**src/rtl/multicycle_ctrl.sv**
```systemverilog
// rtl/multicycle_ctrl.sv - multicycle CPU control FSM with fetch/memory timeout
module multicycle_ctrl #(
    parameter int TIMEOUT_CYC = 8
) (
    input  logic        clk,
    input  logic        rst,
    output logic        imem_req,
    input  logic        imem_ready,
    input  logic [15:0] instr,
    output logic        dmem_req,
    output logic        dmem_we,
    input  logic        dmem_ready,
    input  logic [2:0]  flags,
    output logic        ir_load,
    output logic        pc_inc,
    output logic        pc_branch,
    output logic        pc_br_reg,
    output logic        reg_we,
    output logic [1:0]  wb_sel,
    output logic [3:0]  alu_op,
    output logic [2:0]  flag_we,
    output logic        halted,
    output logic        err
);

    typedef enum logic [2:0] {
        S_FETCH, S_DECODE, S_EXEC, S_MEM, S_WB, S_HALT, S_ERR
    } state_t;

    // Last not-ready cycle still tolerated before giving up on a request.
    localparam logic [7:0] WAIT_LAST = 8'(TIMEOUT_CYC - 1);

    localparam logic [3:0] OP_LW  = 4'b1000;
    localparam logic [3:0] OP_SW  = 4'b1001;
    localparam logic [3:0] OP_B   = 4'b1100;
    localparam logic [3:0] OP_BR  = 4'b1101;
    localparam logic [3:0] OP_PCS = 4'b1110;
    localparam logic [3:0] OP_HLT = 4'b1111;

    state_t      state;
    state_t      next_state;
    logic [7:0]  wait_cnt;
    logic [3:0]  ir_op;
    logic [2:0]  ir_cond;
    logic        br_taken;

    // Operand fields are consumed by the datapath, not by this controller.
    logic        unused_instr_bits;
    assign unused_instr_bits = ^instr[8:0];

    // State register, wait counter and the opcode/condition part of the IR.
    always_ff @(posedge clk) begin
        if (rst) begin
            state    <= S_FETCH;
            wait_cnt <= 8'd0;
            ir_op    <= 4'd0;
            ir_cond  <= 3'd0;
        end else begin
            state <= next_state;
            if (next_state != state) begin
                wait_cnt <= 8'd0;
            end else if ((state == S_FETCH && !imem_ready) ||
                         (state == S_MEM && !dmem_ready)) begin
                wait_cnt <= wait_cnt + 8'd1;
            end
            if (state == S_FETCH && imem_ready) begin
                ir_op   <= instr[15:12];
                ir_cond <= instr[11:9];
            end
        end
    end

    // Branch condition evaluated on the live {Z,V,N} flags.
    always_comb begin
        br_taken = 1'b0;
        case (ir_cond)
            3'b000: br_taken = !flags[2];
            3'b001: br_taken = flags[2];
            3'b010: br_taken = !flags[2] && !flags[0];
            3'b011: br_taken = flags[0];
            3'b100: br_taken = flags[2] || (!flags[2] && !flags[0]);
            3'b101: br_taken = flags[0] || flags[2];
            3'b110: br_taken = flags[1];
            default: br_taken = 1'b1;
        endcase
    end

    // Next-state and output decode; only ir_load and transitions see ready.
    always_comb begin
        next_state = state;
        imem_req   = 1'b0;
        ir_load    = 1'b0;
        pc_inc     = 1'b0;
        pc_branch  = 1'b0;
        pc_br_reg  = 1'b0;
        reg_we     = 1'b0;
        wb_sel     = 2'b00;
        alu_op     = 4'd0;
        flag_we    = 3'b000;
        dmem_req   = 1'b0;
        dmem_we    = 1'b0;
        halted     = 1'b0;
        err        = 1'b0;
        case (state)
            S_FETCH: begin
                // Held reset keeps the fetch request quiet until release.
                imem_req = !rst;
                ir_load  = imem_ready && !rst;
                if (imem_ready) begin
                    next_state = S_DECODE;
                end else if (wait_cnt == WAIT_LAST) begin
                    next_state = S_ERR;
                end
            end
            S_DECODE: begin
                if (ir_op == OP_HLT) begin
                    next_state = S_HALT;
                end else begin
                    pc_inc     = 1'b1;
                    next_state = S_EXEC;
                end
            end
            S_EXEC: begin
                alu_op = ir_op;
                case (ir_op)
                    4'b0000, 4'b0001:                   flag_we = 3'b111;
                    4'b0010, 4'b0100, 4'b0101, 4'b0110: flag_we = 3'b100;
                    default:                            flag_we = 3'b000;
                endcase
                if (ir_op == OP_B || ir_op == OP_BR) begin
                    pc_branch  = br_taken;
                    pc_br_reg  = br_taken && (ir_op == OP_BR);
                    next_state = S_FETCH;
                end else if (ir_op == OP_LW || ir_op == OP_SW) begin
                    next_state = S_MEM;
                end else begin
                    next_state = S_WB;
                end
            end
            S_MEM: begin
                dmem_req = 1'b1;
                dmem_we  = (ir_op == OP_SW);
                if (dmem_ready) begin
                    next_state = (ir_op == OP_SW) ? S_FETCH : S_WB;
                end else if (wait_cnt == WAIT_LAST) begin
                    next_state = S_ERR;
                end
            end
            S_WB: begin
                reg_we = 1'b1;
                if (ir_op == OP_LW) begin
                    wb_sel = 2'b01;
                end else if (ir_op == OP_PCS) begin
                    wb_sel = 2'b10;
                end else if (ir_op == 4'b1010 || ir_op == 4'b1011) begin
                    wb_sel = 2'b11;
                end
                next_state = S_FETCH;
            end
            S_HALT: halted = 1'b1;
            S_ERR:  err    = 1'b1;
            default: next_state = S_FETCH;
        endcase
    end

endmodule
```
**config.mk**
```make
export PLATFORM = ihp-sg13g2
export DESIGN_NAME = multicycle_ctrl
export DESIGN_NICKNAME = d
export VERILOG_FILES = /design/src/rtl/multicycle_ctrl.sv
export SDC_FILE = /design/constraint.sdc
export NUM_CORES = 1
export LEC_CHECK = 0
export BUFFER_PORTS_ARGS = -buffer_cell sg13g2_buf_2
export CAP_MARGIN = 20
export CORE_AREA = 25 25 92 95
export CTS_CLUSTER_SIZE = 6
export DETAILED_ROUTE_END_ITERATION = 10
export DIE_AREA = 0 0 117 120
export MAX_ROUTING_LAYER = Metal4
export PLACE_DENSITY = 0.89
export SYNTH_ARGS = -nofsm -noshare
export SYNTH_HDL_FRONTEND = slang
export SYNTH_SLANG_ARGS = --single-unit
export TNS_END_PERCENT = 30
```
**constraint.sdc**
```tcl
create_clock -name clk -period 1.1 [get_ports clk]
set_input_delay 0.11 -clock clk [delete_from_list [all_inputs] [get_ports clk]]
set_output_delay 0.11 -clock clk [all_outputs]
set_load 0.05 [all_outputs]
```
* Yosys cells after proc, flatten, opt, wreduce, memory -nomap -nowiden
Cells that the tools add are included.
Operators by class: add/sub/neg operators 1, eq/ne operators 27, mux-type cells 29, reductions and logical operators 24
Operator list (count):
- $eq A4 B4 Y1 const B | 8
- $mux W3 | 8
- $eq A3 B3 Y1 const B | 6
- $pmux W3 S5 | 1
- $mux W1 | 13
- $eq A3 B2 Y1 const B | 4
- $eq A4 B3 Y1 const B | 3
- $add A8 B1 Y8 const B | 1
- $eq A8 B3 Y1 const B | 1
- $mux W2 | 4
- $pmux W1 S7 | 1
- $eq A3 B1 Y1 const B | 2
- $logic_and A1 B1 Y1 | 6
- $logic_not A3 Y1 | 2
- $logic_or A1 B1 Y1 | 6
- $pmux W3 S2 | 1
- $reduce_or A2 Y1 | 3
- $logic_not A1 Y1 | 5
- $eq A4 B1 Y1 const B | 1
- $eq A4 B2 Y1 const B | 1
- $logic_not A4 Y1 | 1
- $mux W4 | 1
- $reduce_or A4 Y1 | 1
- $ne A3 B3 Y1 | 1
Storage, ports and cells: bits in registers 18, input bits 23, output and inout bits 19, word-level logic and storage cells 85

* Logic depth before layout (Yosys ltp)
Gate-level depths: netlist of the first run.
depth in word-level cells 7, gate-level depth with buffers 8, depth with buffers taken out 5

* Least setup slack after synthesis of the first run
No wires, ideal clock.
path kind register to output, from register state[1], to output wb_sel[0], data arrival time 1509 ps, required time 990 ps, setup slack -519 ps, stages on the path, launching flop included 5, path buffers 1, cell sequence dfrbpq_1 -> buf_8 -> nor3_1 -> nand2_1 -> nor3_1
On the way: word-level cells in the longest chain between the ends 2
RTL lines:
- from (decl) | RTL line 40 | state_t state;
- from (signal assigned) | RTL line 59 | state <= next_state;
- $eq A3 B3 Y1 | RTL line 104 | case (state)
- $mux W2 | RTL line 104
- to (decl) | RTL line 19 | output logic [1:0] wb_sel,
Every way passes these cells.

* Final worst setup path of the first run
from register state[1], to output pc_br_reg
On the way: word-level cells in the longest chain between the ends 2
RTL lines:
- $eq A3 B2 Y1 | RTL line 104
- $mux W1 | RTL line 104
- to (decl) | RTL line 17 | output logic pc_br_reg,
Every way passes these cells.

==> out/summary.md, run 1 <==
### Yosys
* proportion of synthesized chip area in sequential cells: 0.393
* cell count after synthesis: 155
* library cells used by synthesis: 31
* post-synth top area cell: sg13g2_dfrbpq_1
* largest cells by area after synthesis: sg13g2_dfrbpq_1, sg13g2_nand2_1, sg13g2_a21oi_1
* post-synth top area share: 0.393
* number of synthesized register bits: 18
* combined area of all synthesized cells: 2240 µm²
* Top FF cell, synth: sg13g2_dfrbpq_1
* average size of a mapped cell: 14.5 µm²
* leading cell type by number of instances after synthesis: sg13g2_nand2_1
* top cells by count, synth: sg13g2_nand2_1, sg13g2_dfrbpq_1, sg13g2_a21oi_1
* number of synthesis warnings: 1

### CTS
* Clock Tree Root: sg13g2_buf_2
* clock transition at the registers of the reported paths: 0.06 ns
* clock buffer count from CTS: 5
* clock sinks: 18
* CTS H-tree depth: 2
* clock latency at the later pin of the worst-skew pair: 0.19 ns
* CTS max path bufs: 2
* clock tree from TritonCTS: done

### Timing
* Peak Freq: 0.795 GHz
* actual transition at the worst max-transition pin: 0.193 ns
* fin crit share: 1.14
* final hold viol count: 0
* unrepaired setup endpoints after global routing: true
* headroom to the max-slew limit: 0.923
* post-route clock skew: 0.00799 ns
* post-route minimum period: 1.26 ns
* final max-slew violation count: 0
* max-fanout violation count: 0
* final setup violation count: 17
* setup slack after layout: -0.157 ns

### Die
* starting density of the core: 0.498
* Well-Tap Cells: 0
* vertical die dimension: 120 µm
* row cnt: 18
* placeable core region: 4510 µm²
* area enclosed by the die boundary: 14000 µm²
* die width: 117 µm
* I/O pin count: 42

### Power and ir drop
* total power: 1.67 mW
* leakage power: 103 nW
* power per cell area: 505 nW/µm²
* power dissipated by switching net loads: 426 µW
* Peak supply drop: 0.00644 V
* switching part of the total power: 0.255
* share of total power in combinational logic: 0.273
* fraction of power consumed by sequential logic: 0.571
* P_int: 1.24 mW
* clock network fraction of design power: 0.156

### Placed design
* final weighted congestion in routability-driven placement: 0.700
* placed wire-length estimate: 3880 µm
* instance count after placement with tap cells included: 223
* number of buffers inserted by port buffering: 32

### Worst setup path
* Critical Path End Type: primary output
* Worst EP required: 0.99 ns
* terminus of the critical flop-to-flop path: wait_cnt[6]
* arrival time at the worst endpoint: 1.15 ns
* crit path launch type: register
* start of the worst register-to-register path: state[2]
* reg-to-reg slack, setup: -0.07 ns
* critical path class: reg2out
* depth of the worst register-to-register path: 7
* CP max FO: 4

### Routing
* number of DRC markers after the initial detailed-route iteration: 54
* drt drc: 0
* Routed wire per std cell: 23.0 µm
* post-DR vias/cell: 5.75
* antenna-violating nets left: 0
* total detailed-routing wirelength: 5700 µm
* via count: 1426
* drt first pass iters: 4

### GRT
* maximum number of pins on one net before global-route repair: 9
* total gr overflow: 0
* initial antenna violation count: 0
* first-pass GRT wire length: 8130 µm
* total track usage: 0.0721
* number of global-route vias before repair: 1251

### Worst hold path
* number of stages on the worst hold path: 2
* endpoint of the worst hold path: state[2]
* Hold Startpoint: rst
* min-delay worst type: in2reg

### Final layout
* fraction of final layout cells with drive strength greater than 1: 0.347
* Sequential cell area: 891 µm²
* fill cell instance count of the final layout: 200
* number of non-filler instances in the completed layout: 248
* diodes inserted: 0
* total number of nets in the final design: 270
* area occupied by multi-input gates: 1270 µm²
* Layout Area Growth over Synthesis: 47.5%

### Outcome
* failing checks: negative setup slack
* run status: finished, violations left

### Run
* Max-cap violations: 0

[worst max path at each step]
stage               depth (start not counted)   startpoint     endpoint
global route                                6     state[1]    pc_br_reg
CTS                                         6     state[1]    pc_br_reg
floorplan                                   7     state[0]   flag_we[1]
finish                                      6     state[1]    pc_br_reg
global placement                            6     state[0]  wait_cnt[7]
detailed placement                          7  wait_cnt[2]  wait_cnt[4]
[flip-flops by register name, indices dropped and copies added, names as in the netlist]
| register | count |
|---|---|
| state | 3 |
| wait_cnt | 8 |
| ir_cond | 3 |
| ir_op | 4 |
[per-stage QoR]
step / hold WS, ns / worst slack, ns / setup TNS [ns] / util / instance area (µm²)
2_1_floorplan: 0.216 / -0.106 / -0.512 / - / 2440
3_5_place_dp: 0.287 / 0.00133 / 0 / 0.623 / 2810
4_1_cts: 0.0729 / -0.111 / -0.953 / 0.699 / 3150
3_3_place_gp: 0.283 / 0.0136 / 0 / 0.623 / 2810
5_1_grt: 0.0579 / -0.223 / -2.55 / 0.734 / 3310
6_report: 0.0857 / -0.157 / -1.04 / 0.734 / 3310
[final cells by class]
class / count / area share
clock buffers: 6 / 0.0159
clock inverters: 2 / 0.00329
inverters: 7 / 0.0121
multi-input cells: 120 / 0.385
flip-flops and latches: 18 / 0.269
tie cells: 18 / 0.0395
repair buffers: 77 / 0.275
[cell families after synthesis]
group,share of synthesized area
xor+xnor,0.0518
buf+inv,0.0777
compound gates,0.121
other cells,0.00324
flops,0.393
simple gates,0.353
[critical path: stages, from the launching register on]
cell,delay (ns)
sg13g2_dfrbpq_2,0.20
sg13g2_nor2b_2,0.12
sg13g2_and2_2,0.12
sg13g2_buf_8,0.08
sg13g2_nand2_2,0.07
sg13g2_nor4_2,0.22
sg13g2_buf_8,0.14
[routing by layer]
metal	global-route usage	routed length, µm	part of all wire	vias to the layer above
Metal5	-	0	0	-
Metal3	0.0631	2090	0.37	49
Metal4	0	224	0.039	0
Metal1	-	-	-	712
Metal2	0.156	3390	0.59	665
[power by group through the flow]
stage | clock network, mW | registers (mW) | logic [mW]
after floorplan | 0 | 0.963 | 0.263
after global placement | 0 | 0.967 | 0.332
after detailed placement | 0 | 0.968 | 0.340
after CTS | 0.267 | 0.953 | 0.382
after global routing | 0.301 | 0.953 | 0.487
final | 0.261 | 0.953 | 0.455
[cell usage in the layout (no fill, tap or decap), drive strengths merged]
cell / n
buf: 83
a22oi: 2
xnor2: 1
a21oi: 15
o21ai: 4
nand2: 25
nand3b: 2
inv: 9
nor2: 17
and2: 7
nor2b: 7
and3: 4
nor4: 1
nor3: 11
or3: 1
a221oi: 5
xor2: 7
nand4: 2
nand2b: 3
dfrbpq: 18
tiehi: 18
and4: 2
nand3: 4
[timing repair]
| action | in CTS | in global routing |
|---|---|---|
| setup endpoints to repair | 22 | 25 |
| gates resized for setup | 38 | 18 |
| endpoints found under the hold margin | 0 | 0 |
| hold buffers | 0 | 0 |
| pin swaps | 11 | 21 |
| setup buffers | 10 | 7 |
(Power assumes the default switching activity.)
==> run 2: changes to the inputs <==
ABC_AREA = 1   (was not set)
CORE_AREA = 25 25 91 94   (was 25 25 92 95)
DIE_AREA = 0 0 116 119   (was 0 0 117 120)
PLACE_DENSITY = 0.88   (was 0.89)
==> run 2 against run 1 <==
Register-to-register slack lost 0.11 ns. Core utilization grew 2.6 points. Clock skew grew 0.0067 ns. Combinational power grew 27%. The flow still finishes with violations (negative setup slack). Critical endpoint is now wait_cnt[0]. Critical path type is now reg2reg.
==> out/summary.md, run 2 <==
### Outcome
* run status: finished, violations left
* failing checks: negative setup slack

### CTS
* clock sinks: 18
* Post-CTS Hold Buffers: 0
* CTS max path bufs: 2
* clock tree from TritonCTS: done
* Clock Tree Root: sg13g2_buf_2
* CTS H-tree depth: 2
* clock transition at the registers of the reported paths: 0.06 ns
* clock buffer count from CTS: 5
* clock latency at the later pin of the worst-skew pair: 0.20 ns

### Routing
* drt drc: 0
* total detailed-routing wirelength: 5690 µm
* Routed wire per std cell: 22.3 µm
* drt first pass iters: 4
* via count: 1414
* number of DRC markers after the initial detailed-route iteration: 134
* post-DR vias/cell: 5.55
* antenna-violating nets left: 0

### Timing
* fin crit share: 1.17
* actual transition at the worst max-transition pin: 0.150 ns
* max-fanout violation count: 0
* setup slack after layout: -0.185 ns
* headroom to the max-slew limit: 0.940
* Peak Freq: 0.778 GHz
* Min Hold Slack: 0.0800 ns
* final hold viol count: 0
* unrepaired setup endpoints after global routing: true
* post-route minimum period: 1.28 ns
* post-route clock skew: 0.0147 ns
* final max-slew violation count: 0
* final setup violation count: 16

### Power and ir drop
* P_int: 1.30 mW
* Peak supply drop: 0.0133 V
* power per cell area: 578 nW/µm²
* clock network fraction of design power: 0.139
* share of total power in combinational logic: 0.314
* switching part of the total power: 0.295
* fraction of power consumed by sequential logic: 0.547
* total power: 1.84 mW
* power dissipated by switching net loads: 542 µW
* leakage power: 90.2 nW

### Placed design
* Post-Place Cell Area: 2710 µm²
* final weighted congestion in routability-driven placement: 0.595
* placed wire-length estimate: 3660 µm
* number of buffers inserted by port buffering: 32

### Yosys
* largest cells by area after synthesis: sg13g2_dfrbpq_1, sg13g2_a21oi_1, sg13g2_nor2_1
* top cells by count, synth: sg13g2_inv_1, sg13g2_nor2_1, sg13g2_a21oi_1
* cell count after synthesis: 166
* number of synthesized register bits: 18
* number of synthesis warnings: 1
* library cells used by synthesis: 26
* post-synth top area share: 0.413
* leading cell type by number of instances after synthesis: sg13g2_inv_1
* proportion of synthesized chip area in sequential cells: 0.413
* Top FF cell, synth: sg13g2_dfrbpq_1
* post-synth top area cell: sg13g2_dfrbpq_1
* combined area of all synthesized cells: 2140 µm²
* average size of a mapped cell: 12.9 µm²

### Worst setup path
* cell-by-cell trace of the critical path: inv_4 > buf_4 > nor3_2 > nor3_2 > nor2_2 > nand3_1 > nor2_1 > nand3_1 > buf_8 > nor2b_1
* Critical Path End Type: register
* start of the worst register-to-register path: state[0]
* Critical path buffers and inverters: 3
* arrival time at the worst endpoint: 1.35 ns
* Worst EP required: 1.17 ns
* CP max FO: 8
* crit path launch type: register
* Worst path top cell family by delay: simple AND/OR/NAND/NOR gates
* critical path class: reg2reg
* cell type of the slowest stage on the worst timing path: sg13g2_dfrbpq_2
* terminus of the critical flop-to-flop path: wait_cnt[0]
* longest individual stage delay on the worst path: 0.21 ns
* instance count on the critical path: 10
* depth of the worst register-to-register path: 10
* reg-to-reg slack, setup: -0.18 ns

### Final layout
* Final Util: 0.760
* number of flip-flops in the largest register: 8
* Layout Area Growth over Synthesis: 49.2%
* Reg with most FFs: wait_cnt
* cell area after layout: 3190 µm²
* largest registers ranked by flip-flop count: wait_cnt x8, ir_op x4
* leading cell type in the layout, fill and taps excluded: sg13g2_buf_2
* commonest cells after routing, fill and taps aside: sg13g2_buf_2, sg13g2_buf_1, sg13g2_inv_1
* total number of nets in the final design: 278
* fraction of final layout cells with drive strength greater than 1: 0.365
* diodes inserted: 0

### GRT
* maximum number of pins on one net before global-route repair: 9
* number of global-route vias before repair: 1327
* first-pass GRT wire length: 8040 µm
* total track usage: 0.0723
* initial antenna violation count: 0
* total gr overflow: 0

### Die
* I/O pin count: 42
* placeable core region: 4190 µm²
* vertical die dimension: 119 µm
* Well-Tap Cells: 0
* die width: 116 µm
* row cnt: 17
* area enclosed by the die boundary: 13800 µm²
* starting density of the core: 0.509

### Worst hold path
* Hold Startpoint: instr[9]
* min-delay worst type: in2reg
* number of stages on the worst hold path: 3
* endpoint of the worst hold path: ir_cond[0]

### Run
* Max-cap violations: 0

run 2: changes by cell type in the layout (fill, tap and decap cells not counted), moves of 7 or more:
| cell | previous run | this run |
|---|---|---|
| sg13g2_nand3_1 | 4 | 15 |
| sg13g2_nand2_1 | 24 | 13 |
| sg13g2_a21oi_1 | 11 | 18 |
| sg13g2_inv_1 | 8 | 22 |
| sg13g2_buf_1 | 33 | 25 |
| sg13g2_buf_8 | 17 | 9 |
run 2: worst max-delay path by stage:
stage | startpoint | to | slack [ns]
6_report | state[0] | wait_cnt[0] | -0.18
5_1_grt | state[0] | wait_cnt[0] | -0.22
4_1_cts | state[2] | pc_br_reg | -0.04
3_5_place_dp | ir_op[0] | wait_cnt[3] | -0.02
3_3_place_gp | ir_op[0] | wait_cnt[0] | 0.01
2_1_floorplan | state[2] | pc_br_reg | -0.32
run 2: power by group through the flow:
stage	Combinational [mW]	Sequential [mW]	Clock, mW
2_1_floorplan	0.287	1.01	0
3_3_place_gp	0.415	1.01	0
3_5_place_dp	0.423	1.02	0
4_1_cts	0.476	1.00	0.251
5_1_grt	0.626	1.01	0.285
6_report	0.578	1.01	0.256
run 2: final cells by class:
class	count	area, µm²
tie	18	131
multi-input combinational	117	1180
inverter	27	167
timing repair buffer	68	757
sequential	18	898
clock inverter	2	10.9
clock buffer	5	45.4
fill	177	1010
run 2: worst reg2reg max path, stage by stage, from the launching register on:
cell	delay (ns)
sg13g2_dfrbpq_2	0.21
sg13g2_inv_4	0.03
sg13g2_buf_4	0.08
sg13g2_nor3_2	0.14
sg13g2_nor3_2	0.06
sg13g2_nor2_2	0.07
sg13g2_nand3_1	0.12
sg13g2_nor2_1	0.10
sg13g2_nand3_1	0.16
sg13g2_buf_8	0.13
sg13g2_nor2b_1	0.06
run 2: cells by family after synthesis:
family,after synthesis,share of synthesized area
DFF,18,0.413
AOI/OAI and AO/OA,29,0.124
and+or+nand+nor,84,0.348
other,1,0.00340
xor gates and xnor gates,4,0.0272
buffers and inverters,30,0.0841
run 2: metal layers:
metal	up-vias	global-route usage	routed length, µm
Metal3	68	0.0716	2140
Metal1	712	-	-
Metal4	0	0	368
Metal5	-	-	0
Metal2	634	0.145	3180
run 2: metrics by stage:
step	cells	setup TNS, ns	setup WS (ns)
after CTS	249	-0.210	-0.0441
after detailed placement	228	-0.0743	-0.0175
after global placement	228	0	0.0150
after global routing	255	-2.78	-0.219
final	255	-1.64	-0.185
after floorplan	183	-1.60	-0.323
run 2: repair_timing:
item / in CTS / in global routing
setup buffers: 14 / 6
gates cloned: 0 / 0
resized for setup: 17 / 39
setup endpoints to repair: 13 / 29
pin swaps: 5 / 16
==> run 3: changes to the inputs <==
CELL_PAD_IN_SITES_DETAIL_PLACEMENT = 0   (was not set)
CELL_PAD_IN_SITES_GLOBAL_PLACEMENT = 1   (was not set)
CORE_AREA = 25 25 101 104   (was 25 25 91 94)
DIE_AREA = 0 0 126 129   (was 0 0 116 119)
PLACE_DENSITY = not set   (was 0.88)
PLACE_DENSITY_LB_ADDON = 0.1   (was not set)
==> run 3 against run 2 <==
Clock power rose by 29%. Core utilization fell by 20 points. Wire length fell by 13%. Combinational power fell by 5.4%. The run still ends with negative setup slack unresolved. Non-clock buffer count rose by 9. Cell count rose by 3.5%.
==> out/summary.md, run 3 (synthesized netlist as in run 2, its figures left out) <==
### Routing
* number of DRC markers after the initial detailed-route iteration: 65
* drt first pass iters: 4
* Metal2 routed wirelength after detailed routing: 2780 µm
* total detailed-routing wirelength: 4960 µm
* antenna-violating nets left: 0
* Routed wire per std cell: 18.8 µm
* amount of wire on Metal4 after detailed routing: 157 µm
* via count: 1367
* post-DR vias/cell: 5.18
* drt drc: 0
* routed length on Metal3: 2020 µm

### Worst setup path
* terminus of the critical flop-to-flop path: wait_cnt[1]
* Critical Path End Type: primary output
* arrival time at the worst endpoint: 1.05 ns
* critical path class: reg2out
* critical path capture point: pc_br_reg
* CP max FO: 5
* crit path launch type: register
* depth of the worst register-to-register path: 9
* Worst EP required: 0.99 ns
* Crit. Startpoint: state[0]
* reg-to-reg slack, setup: -0.06 ns
* start of the worst register-to-register path: state[0]

### Final layout
* number of flip-flops in the largest register: 8
* Reg with most FFs: wait_cnt
* Layout Area Growth over Synthesis: 50.4%
* largest registers ranked by flip-flop count: wait_cnt x8, ir_op x4
* Final Util: 0.564
* total number of nets in the final design: 287
* commonest cells after routing, fill and taps aside: sg13g2_buf_1, sg13g2_buf_2, sg13g2_inv_1
* fraction of final layout cells with drive strength greater than 1: 0.303
* number of non-filler instances in the completed layout: 264
* fill cell instance count of the final layout: 345
* diodes inserted: 0
* leading cell type in the layout, fill and taps excluded: sg13g2_buf_1

### Worst hold path
* min-delay worst type: in2reg
* Hold Startpoint: instr[10]

### CTS
* clock tree from TritonCTS: done
* clock buffer count from CTS: 5
* clock latency at the later pin of the worst-skew pair: 0.19 ns
* Clock Tree Root: sg13g2_buf_4
* CTS max path bufs: 2
* clock transition at the registers of the reported paths: 0.04 ns
* CTS H-tree depth: 2
* Post-CTS Hold Buffers: 0
* clock sinks: 18

### Power and ir drop
* clock network fraction of design power: 0.175
* power per cell area: 587 nW/µm²
* power dissipated by switching net loads: 511 µW
* switching part of the total power: 0.271
* fraction of power consumed by sequential logic: 0.535
* leakage power: 171 nW
* P_int: 1.37 mW
* Peak supply drop: 0.00734 V
* share of total power in combinational logic: 0.290

### Timing
* fin crit share: 1.06
* unrepaired setup endpoints after global routing: true
* final hold viol count: 0
* final setup violation count: 16
* actual transition at the worst max-transition pin: 0.190 ns
* setup slack after layout: -0.0612 ns
* post-route clock skew: 0.00452 ns
* max-fanout violation count: 0
* headroom to the max-slew limit: 0.924
* Peak Freq: 0.861 GHz
* post-route minimum period: 1.16 ns
* final max-slew violation count: 0

### Placed design
* number of buffers inserted by port buffering: 32
* placed wire-length estimate: 3910 µm
* final weighted congestion in routability-driven placement: 0.648
* instance count after placement with tap cells included: 239
* pre-CTS setup slack: -0.0271 ns

### Die
* row cnt: 20
* Well-Tap Cells: 0
* vertical die dimension: 129 µm
* starting density of the core: 0.375
* I/O pin count: 42
* die width: 126 µm
* area enclosed by the die boundary: 16300 µm²
* placeable core region: 5700 µm²

### GRT
* maximum number of pins on one net before global-route repair: 9
* first-pass GRT wire length: 8110 µm
* number of global-route vias before repair: 1393
* total gr overflow: 0
* initial antenna violation count: 0
* total track usage: 0.0627

### Run
* Max-cap violations: 0

### Outcome
* run status: finished, violations left
* failing checks: negative setup slack

run 3: metal layers:
layer   global-route usage  vias to the layer above  share of wire
Metal5                   -                        -              0
Metal4            0.000885                        0          0.032
Metal3              0.0656                       36           0.41
Metal2               0.121                      599           0.56
Metal1                   -                      732              -
run 3: power groups by stage:
| stage | Combinational, mW | Sequential (mW) | Clock [mW] |
|---|---|---|---|
| 2_1_floorplan | 0.287 | 1.01 | 0 |
| 4_1_cts | 0.523 | 1.01 | 0.345 |
| 6_report | 0.547 | 1.01 | 0.329 |
| 3_3_place_gp | 0.449 | 1.02 | 0 |
| 3_5_place_dp | 0.456 | 1.02 | 0 |
| 5_1_grt | 0.603 | 1.01 | 0.371 |
run 3: worst min path at each step:
stage	to	slack [ns]	depth (start not counted)
6_report	ir_cond[1]	0.09	3
5_1_grt	ir_cond[1]	0.08	3
4_1_cts	ir_cond[1]	0.08	3
3_5_place_dp	ir_cond[1]	0.29	3
3_3_place_gp	ir_cond[0]	0.27	3
2_1_floorplan	state[1]	0.16	1
run 3: layout make-up:
| type | instances | area, µm² | share of cell area |
|---|---|---|---|
| clock inverter | 2 | 10.9 | 0.00339 |
| tie | 18 | 131 | 0.0407 |
| timing repair buffer | 77 | 795 | 0.247 |
| inverter | 27 | 163 | 0.0508 |
| multi-input combinational | 117 | 1150 | 0.357 |
| sequential | 18 | 893 | 0.278 |
| clock buffer | 5 | 72.6 | 0.0226 |
run 3: critical path, cell delays in order (launching register included):
cell and delay, ns:
sg13g2_dfrbpq_2 0.21, sg13g2_inv_4 0.04, sg13g2_nand3_1 0.14, sg13g2_nor2_2 0.08, sg13g2_nand3_1 0.10, sg13g2_a21oi_2 0.09, sg13g2_and2_2 0.12, sg13g2_buf_8 0.09
run 3: repair_timing:
| action | 4_1_cts | 5_1_grt |
|---|---|---|
| endpoints found under the setup margin | 17 | 30 |
| gates resized for setup | 22 | 17 |
| setup buffers | 18 | 0 |
| pin swaps | 5 | 3 |
run 3: metrics by stage:
stage                     total power [mW]  hold WS (ns)  setup TNS [ns]  area [µm²]
final                                 1.88        0.0886          -0.444        3210
after global routing                  1.99        0.0828           -2.41        3210
after CTS                             1.88        0.0816          -0.254        3130
after detailed placement              1.47         0.288          -0.106        2800
after global placement                1.46         0.275          -0.138        2800
after floorplan                       1.30         0.163           -1.60        2320
